`src/rtl/mux8_rr_arbiter.sv`:
```
// Round-robin scheduler sharing one 8:1 single-bit mux between 8 requesters.
// Streams up to MAX_BURST beats per grant to a ready/valid sink, then rotates priority.

module mux8to1 (
  input  logic [7:0] d,
  input  logic [2:0] s,
  output logic       y
);
  assign y = d[s];
endmodule

module mux8_rr_arbiter #(
  parameter int unsigned MAX_BURST = 4
) (
  input  logic       clk,
  input  logic       rst,
  input  logic [7:0] req,
  input  logic [7:0] din,
  input  logic       out_ready,
  output logic [7:0] gnt,
  output logic [2:0] sel,
  output logic       y,
  output logic       y_valid,
  output logic       busy
);

  localparam int unsigned BW = (MAX_BURST > 1) ? $clog2(MAX_BURST) : 1;

  typedef enum logic {IDLE, GRANT} state_t;

  state_t          state_q, state_d;
  logic [2:0]      ptr_q, ptr_d;
  logic [7:0]      gnt_q, gnt_d;
  logic [2:0]      sel_q, sel_d;
  logic [BW-1:0]   beat_q, beat_d;

  logic            mux_y;
  logic            granted;
  logic            xfer;
  logic            last_beat;
  logic [2:0]      base;
  logic [2:0]      idx;
  logic            found;
  logic [2:0]      win;

  mux8to1 u_mux (
    .d (din),
    .s (sel_q),
    .y (mux_y)
  );

  assign granted   = (state_q == GRANT);
  assign y_valid   = granted & req[sel_q];
  assign y         = granted & mux_y;
  assign xfer      = y_valid & out_ready;
  assign last_beat = (beat_q == BW'(MAX_BURST - 1));
  assign gnt       = gnt_q;
  assign sel       = sel_q;
  assign busy      = granted;

  // Winner search; on release the search starts just past the outgoing owner
  always_comb begin
    base  = granted ? (sel_q + 3'd1) : ptr_q;
    found = 1'b0;
    win   = base;
    idx   = base;
    for (int i = 0; i < 8; i++) begin
      idx = base + 3'(i);
      if (!found && req[idx]) begin
        found = 1'b1;
        win   = idx;
      end
    end
  end

  // Next-state logic
  always_comb begin
    state_d = state_q;
    ptr_d   = ptr_q;
    gnt_d   = gnt_q;
    sel_d   = sel_q;
    beat_d  = beat_q;
    case (state_q)
      IDLE: begin
        if (found) begin
          state_d = GRANT;
          gnt_d   = 8'h01 << win;
          sel_d   = win;
          beat_d  = '0;
        end
      end
      GRANT: begin
        if (!req[sel_q] || (xfer && last_beat)) begin
          ptr_d  = sel_q + 3'd1;
          beat_d = '0;
          if (found) begin
            gnt_d = 8'h01 << win;
            sel_d = win;
          end else begin
            state_d = IDLE;
            gnt_d   = 8'h00;
          end
        end else if (xfer) begin
          beat_d = beat_q + BW'(1);
        end
      end
      default: state_d = IDLE;
    endcase
  end

  always_ff @(posedge clk) begin
    if (rst) begin
      state_q <= IDLE;
      ptr_q   <= 3'd0;
      gnt_q   <= 8'h00;
      sel_q   <= 3'd0;
      beat_q  <= '0;
    end else begin
      state_q <= state_d;
      ptr_q   <= ptr_d;
      gnt_q   <= gnt_d;
      sel_q   <= sel_d;
      beat_q  <= beat_d;
    end
  end

endmodule
```
`config.mk`:
```
export PLATFORM = asap7
export DESIGN_NAME = mux8_rr_arbiter
export DESIGN_NICKNAME = d
export VERILOG_FILES = /design/src/rtl/mux8_rr_arbiter.sv
export SDC_FILE = /design/constraint.sdc
export NUM_CORES = 1
export LEC_CHECK = 0
export ABC_AREA = 1
export BUFFER_PORTS_ARGS = -buffer_cell BUFx2_ASAP7_75t_R
export CELL_PAD_IN_SITES_DETAIL_PLACEMENT = 0
export CELL_PAD_IN_SITES_GLOBAL_PLACEMENT = 1
export CORE_ASPECT_RATIO = 0.9
export CORE_MARGIN = 1
export CORE_UTILIZATION = 46
export CORNER = TC
export CTS_BUF_LIST = BUFx4_ASAP7_75t_R
export CTS_CLUSTER_SIZE = 25
export DETAILED_ROUTE_END_ITERATION = 8
export HOLD_SLACK_MARGIN = 8.0
export PLACE_DENSITY_LB_ADDON = 0.2
export SLEW_MARGIN = 20
export SYNTH_ARGS = -nofsm -noshare
export SYNTH_HDL_FRONTEND = slang
export SYNTH_SLANG_ARGS = --single-unit
```
`constraint.sdc`:
```
# times in ps, capacitances in fF
create_clock -name clk -period 685 [get_ports clk]
set_input_delay 68.5 -clock clk [delete_from_list [all_inputs] [get_ports clk]]
set_output_delay 68.5 -clock clk [all_outputs]
set_load 2 [all_outputs]
```
==> flow_summary.toml, run 1 <==
[clock_network]
cts_sinks = 17
ctsHoldBuffers = 0
cts_buffers = 3
h-tree-depth = 1
cts.clk_slew.worst_paths_ps = 21
post_cts_resized = 0
cts_setup_buffers = 0
tritoncts = "done"
clk_path_buf_depth = 2
clk_latency_ps = 51
cts-root-buf = "BUFx4"

[outcome]
status = "finished, final reports clean"

[sta]
min_period_over_period_pct = 85.88
fin_crit_ps = 588.3
setup_ws_ps = 96.71
timing.slew.headroom_pct = 56.00
skew_ps = 2.519
hold_viol_final = 0
tns_ps = 0
setup_viol = 0
worstMarginPinSlew_ps = 140.8
fmax_ghz = 1.700
rsz0062_at_grt = "false"
slew_violations = 0

[setup_path]
cp_common_cell = "AOI21x1"
slowest_stage = "DFFHQNx1"
arrival_ps = 627
worst_ep_required_time_ps = 724
critPathCaptureType = "flip-flop"
critPathKind = "flip-flop to flip-flop"
crit_fanout = 11
slowest_delay_ps = 97
worstPathCellList = "NOR2x1 -> NOR2x1 -> XOR2x1 -> NOR2x1 -> OAI21x1 -> AOI21x1 -> NAND3x2 -> NOR3x1 -> NAND3x2 -> NAND2x1 -> AOI21x1 -> INVx1 -> AOI21x1 -> NAND2x1 -> AOI21x1"
critPathLaunchType = "flip-flop"

[cells_and_area]
post-route-cell-area_sq_um = 36.38
areaGrowthSynthToFinish_pct = 11.18
n_antenna_cell = 0
layout-drive-gt1-share_pct = 23.15
seqCellArea_sq_um = 4.957
fin_util_pct = 52.46
multi_input_area_sq_um = 24.76
final_nets = 357
nFillCells = 440

[routing]
wl_m4_um = 40
routedWlPerCell_um = 1.499
routed_wl_um = 592
drt_iter0_drc = 30
wl_m3_um = 279
first_pass_iters = 2
wl_m2_um = 261
drc = 0
ant_nets = 0
vias = 2417
via_per_inst = 6.119

[logic_synthesis]
syn_inst = 308
ys_seq_area_share_pct = 15.15
synth_top_area_cell = "DFFHQNx1"
yosys-top-cells-area = "DFFHQNx1 15%, NAND2x1 13%, OAI21x1 12%"
synth_nets = 327
synth_area_sq_um = 32.72
yosysWarnings = 1
async_flop_share_pct = 0
synth.top_cell.area_share_pct = 15.15
synth_common_cells = "48 x INVx1, 48 x NAND2x1, 44 x NOR2x1"
ys_types = 28
syn_area_per_cell_sq_um = 0.1062
synthFlopType = "DFFHQNx1"
yosys_register_bits = 17

[place]
place_congestion = 0.5588
port_buffers = 32
dp_slack_ps = 95.68
dp_hpwl_um = 501.5
placed_area_sq_um = 36.01

[global_route]
grt_max_degree = 15
grt_overflow = 0
grt_util_all_layers_pct = 6.966
grt_pass1_wl_mm = 1.016
first_global_vias = 2335

[floorplan]
start_util_pct = 47.18
row_count = 29
io_pins = 33
die_width_um = 10.89
die_h_um = 10
core-area_sq_um = 69.34
die-area_sq_um = 108.9

[power]
p_leak_nw = 27.86
p_per_area_nw_per_um2 = 11020
irDropWorstVdd_v = 0.001998

[run]
cap_violations = 0

[min_path]
min-delay-path-class = "input port to flip-flop"
[power breakdown]
group | switching [W] | leakage (nW) | internal, W
clock | 0.00000993 | 0.409 | 0.00000832
combinational | 0.000207 | 23.7 | 0.000118
sequential | 0.0000101 | 3.80 | 0.0000475
[cell usage in the layout, fill, tap and decap left out]
| cell type | count |
|---|---|
| BUFx2 | 32 |
| INVx1 | 48 |
| NAND3x2 | 2 |
| INVx2 | 1 |
| BUFx4 | 3 |
| OR4x1 | 3 |
| NOR2x1 | 44 |
| BUFx3 | 2 |
| OR3x1 | 9 |
| NOR3x1 | 2 |
| NAND3x1 | 6 |
| XOR2x2 | 7 |
| OAI21x1 | 34 |
| OA211x2 | 1 |
| AO221x1 | 2 |
| OA21x2 | 8 |
| AO22x1 | 2 |
| AND2x2 | 16 |
| AOI21x1 | 31 |
| AND4x1 | 1 |
| OR2x2 | 1 |
| NAND2x1 | 48 |
| DFFHQNx1 | 17 |
| AO21x1 | 7 |
| NAND2x2 | 4 |
| AND3x1 | 3 |
| XNOR2x2 | 1 |
| XOR2x1 | 2 |
[worst max-delay path: cells and delay by family (launching register included)]
kind            cells  cell delay (ps)
simple gates        8              267
compound gates      5              113
flops               1               97
xor+xnor            1               76
buf+inv             1               14
[layer usage]
layer | share of wire (%) | vias to the layer above | GRT usage [%]
M1 | - | 1042 | -
M2 | 44 | 1290 | 16.01
M3 | 47 | 75 | 13.98
M4 | 6.8 | 10 | 2.442
M5 | 1.7 | 0 | 1.095
M6 | 0 | 0 | 0
M7 | 0 | - | 0
[layout make-up]
cell class | count | share of cell area (%)
tap | 58 | 4.649
clock inverter | 1 | 0.1603
multi-input combinational | 234 | 68.06
sequential | 17 | 13.63
clock buffer | 3 | 0.8417
inverter | 48 | 5.772
timing repair buffer | 34 | 6.894
[sequential cells by signal, summed over array words and instances (netlist names)]
signal	count
beat_q	2
busy	1
gnt	8
ptr_q	3
sel	3
[through the flow]
step	cells	hold WS, ps	total power, W
after global placement	391	51.60	0.0003845
after CTS	395	47.93	0.0004035
after floorplan	308	50.16	0.0003563
after detailed placement	391	51.75	0.0003855
final	395	47.41	0.0004007
after global routing	395	47.78	0.0004220
[final timing paths]
| check | to | slack, ps | from | cells after the start |
|---|---|---|---|---|
| worst min register to register | beat_q[1] | 52 | beat_q[1] | 1 |
| worst min-delay path | beat_q[0] | 47 | out_ready | 3 |
| worst max register to register | gnt[5] | 97 | sel[0] | 15 |
| worst max-delay path | gnt[5] | 97 | sel[0] | 15 |
[cell families after synthesis]
kind of cell | share of synthesized area (%)
AO/OA/AOI/OAI | 29.59
XOR/XNOR | 4.991
buffers and inverters | 9.180
flip-flops | 15.15
AND/OR/NAND/NOR | 41.09
No activity file was read; power rests on OpenSTA's default activity.
==> run 2, diff against run 1 <==
--- a/config.mk
+++ b/config.mk
@@ -5,7 +5,6 @@
 export SDC_FILE = /design/constraint.sdc
 export NUM_CORES = 1
 export LEC_CHECK = 0
-export ABC_AREA = 1
 export BUFFER_PORTS_ARGS = -buffer_cell BUFx2_ASAP7_75t_R
 export CELL_PAD_IN_SITES_DETAIL_PLACEMENT = 0
 export CELL_PAD_IN_SITES_GLOBAL_PLACEMENT = 1
==> flow_summary.toml, run 2 <==
[global_route]
grt_pass1_wl_mm = 1.050
first_global_vias = 2314
grt_util_all_layers_pct = 7.645
grt_overflow = 0
grt_max_degree = 19

[routing]
first_pass_iters = 4
drc = 0
drt_iter0_drc = 39
vias = 2490
via_per_inst = 7.324
ant_nets = 0
routedWlPerCell_um = 1.835
routed_wl_um = 624

[sta]
timing.slew.headroom_pct = 58.99
slew_violations = 0
fmax_ghz = 1.795
skew_ps = 2.546
worstMarginPinSlew_ps = 131.2
setup_viol = 0
min_period_over_period_pct = 81.34
tns_ps = 0
fin_crit_ps = 557.2
rsz0062_at_grt = "false"
hold_viol_final = 0

[place]
place_congestion = 0.5717
port_buffers = 32
dp_hpwl_um = 515.9

[clock_network]
cts_setup_buffers = 0
cts.clk_slew.worst_paths_ps = 20
post_cts_resized = 0
clk_path_buf_depth = 2
ctsHoldBuffers = 0
tritoncts = "done"
clk_latency_ps = 51
cts_sinks = 17
h-tree-depth = 1
cts-root-buf = "BUFx4"
cts_buffers = 3

[power]
combPwrFrac_pct = 80.5
seqPwrFrac_pct = 14.4
sw_frac_of_total_pct = 48.63
p_switching_w = 0.0001851
p_leak_nw = 26.29
p_per_area_nw_per_um2 = 11310
clkPwrFrac_pct = 5.1
irDropWorstVdd_v = 0.002173
internal_power_w = 0.0001955

[floorplan]
row_count = 28
die-area_sq_um = 102.3
core-area_sq_um = 64.09
die_h_um = 9.697
die_width_um = 10.55
io_pins = 33
start_util_pct = 47.25

[cells_and_area]
final_nets = 304
final_common_cell = "BUFx2"
n_antenna_cell = 0
mostFrequentLayoutCells = "32 x BUFx2, 28 x INVx1, 25 x OA211x2"
areaGrowthSynthToFinish_pct = 11.12
nFillCells = 382
largest_register_ffs = 8
layout-drive-gt1-share_pct = 44.01
multi_input_area_sq_um = 22.83
seqCellArea_sq_um = 4.957
fin_util_pct = 52.50

[logic_synthesis]
yosys-top-cells-area = "DFFHQNx1 16%, OA211x2 9.6%, AO211x2 6.2%"
yosys_register_bits = 17
synth_nets = 277
synth_common_cells = "28 x INVx1, 25 x OA211x2, 19 x NAND2x1"
syn_inst = 258
syn_area_per_cell_sq_um = 0.1174
synth_most_common_cell = "INVx1"
synth_top_area_cell = "DFFHQNx1"
synth_area_sq_um = 30.28
synthFlopType = "DFFHQNx1"
ys_seq_area_share_pct = 16.37
ys_types = 40
synth.top_cell.area_share_pct = 16.37
async_flop_share_pct = 0
yosysWarnings = 1

[setup_path]
cp-startpoint = "busy"
arrival_ps = 596
crit_fanout = 15
rr_worst_depth = 11
r2r_start = "busy"
critPathLaunchType = "flip-flop"
r2r-end = "gnt[0]"
critPathKind = "flip-flop to flip-flop"
rrSetupSlack_ps = 128
worst_ep_required_time_ps = 724
critPathCaptureType = "flip-flop"

[outcome]
status = "finished, final reports clean"

[min_path]
worstHoldStart = "rst"
hold_end = "beat_q[0]"
min-delay-path-class = "input port to flip-flop"
whs_path_depth = 2

[run]
cap_violations = 0
[run 2: cell count changes after synthesis, sizes merged, moves of 19 or more]
cell | before | now
AOI21 | 31 | 8
INV | 48 | 28
NAND2 | 52 | 20
NOR2 | 44 | 9
OAI21 | 34 | 15
OA211 | 1 | 25
[run 2: layout make-up]
class / instances / area share [%]
Clock buffer: 4 / 1.213
Inverter: 28 / 3.640
Multi-Input combinational cell: 200 / 67.85
Sequential cell: 17 / 14.73
Tap cell: 56 / 4.853
Timing Repair Buffer: 35 / 7.712
[run 2: worst max path at each step]
| stage | endpoint | slack, ps | depth (start not counted) |
|---|---|---|---|
| final | gnt[0] | 128 | 11 |
| after global routing | gnt[7] | 111 | 11 |
| after CTS | gnt[0] | 130 | 11 |
| after detailed placement | gnt[7] | 130 | 11 |
| after global placement | gnt[6] | 132 | 11 |
| after floorplan | gnt[0] | 222 | 12 |
[run 2: metal layers]
layer	wire, um	share of wire, %	track usage, %	vias up
M3	294	47	14.49	119
M5	9	1.4	1.330	0
M2	261	42	18.66	1348
M4	58	9.3	2.617	9
M1	-	-	-	1014
M7	0	0	0	-
M6	0	0	0	0
[run 2: through the flow]
step | instance area (sq um) | worst slack, ps | total power [W] | std cells | hold slack (ps)
floorplan | 30.28 | 222.2 | 0.0003286 | 258 | 65.66
global placement | 33.24 | 131.8 | 0.0003622 | 336 | 66.64
detailed placement | 33.24 | 129.9 | 0.0003618 | 336 | 67.16
CTS | 33.65 | 130.3 | 0.0003807 | 340 | 33.89
global route | 33.65 | 111.2 | 0.0003971 | 340 | 34.02
finish | 33.65 | 127.8 | 0.0003807 | 340 | 34.55
[run 2: power groups by stage]
stage | clock network [W] | logic, W | registers [W]
detailed placement | 0 | 0.000306 | 0.0000562
CTS | 0.0000197 | 0.000306 | 0.0000549
global route | 0.0000206 | 0.000321 | 0.0000554
global placement | 0 | 0.000306 | 0.0000561
finish | 0.0000194 | 0.000306 | 0.0000548
floorplan | 0 | 0.000276 | 0.0000528
[run 2: kinds of logic (layout without fill, tap and decap cells)]
family	after synthesis	after routing	synth area share, %
buf+inv	41	67	8.233
simple gates	88	88	27.83
flops	17	17	16.37
compound gates	108	108	45.40
xor+xnor	4	4	2.167
[run 2: critical path, cell delays in order (launching register included)]
cell and delay (ps):
DFFHQNx1 93, NAND2x1 52, OAI21x1 62, BUFx3 46, AO221x1 35, AND4x1 22, OR4x1 34, OR4x2 56
OR3x1 52, OA21x2 37, NOR2x2 17, AO32x2 32
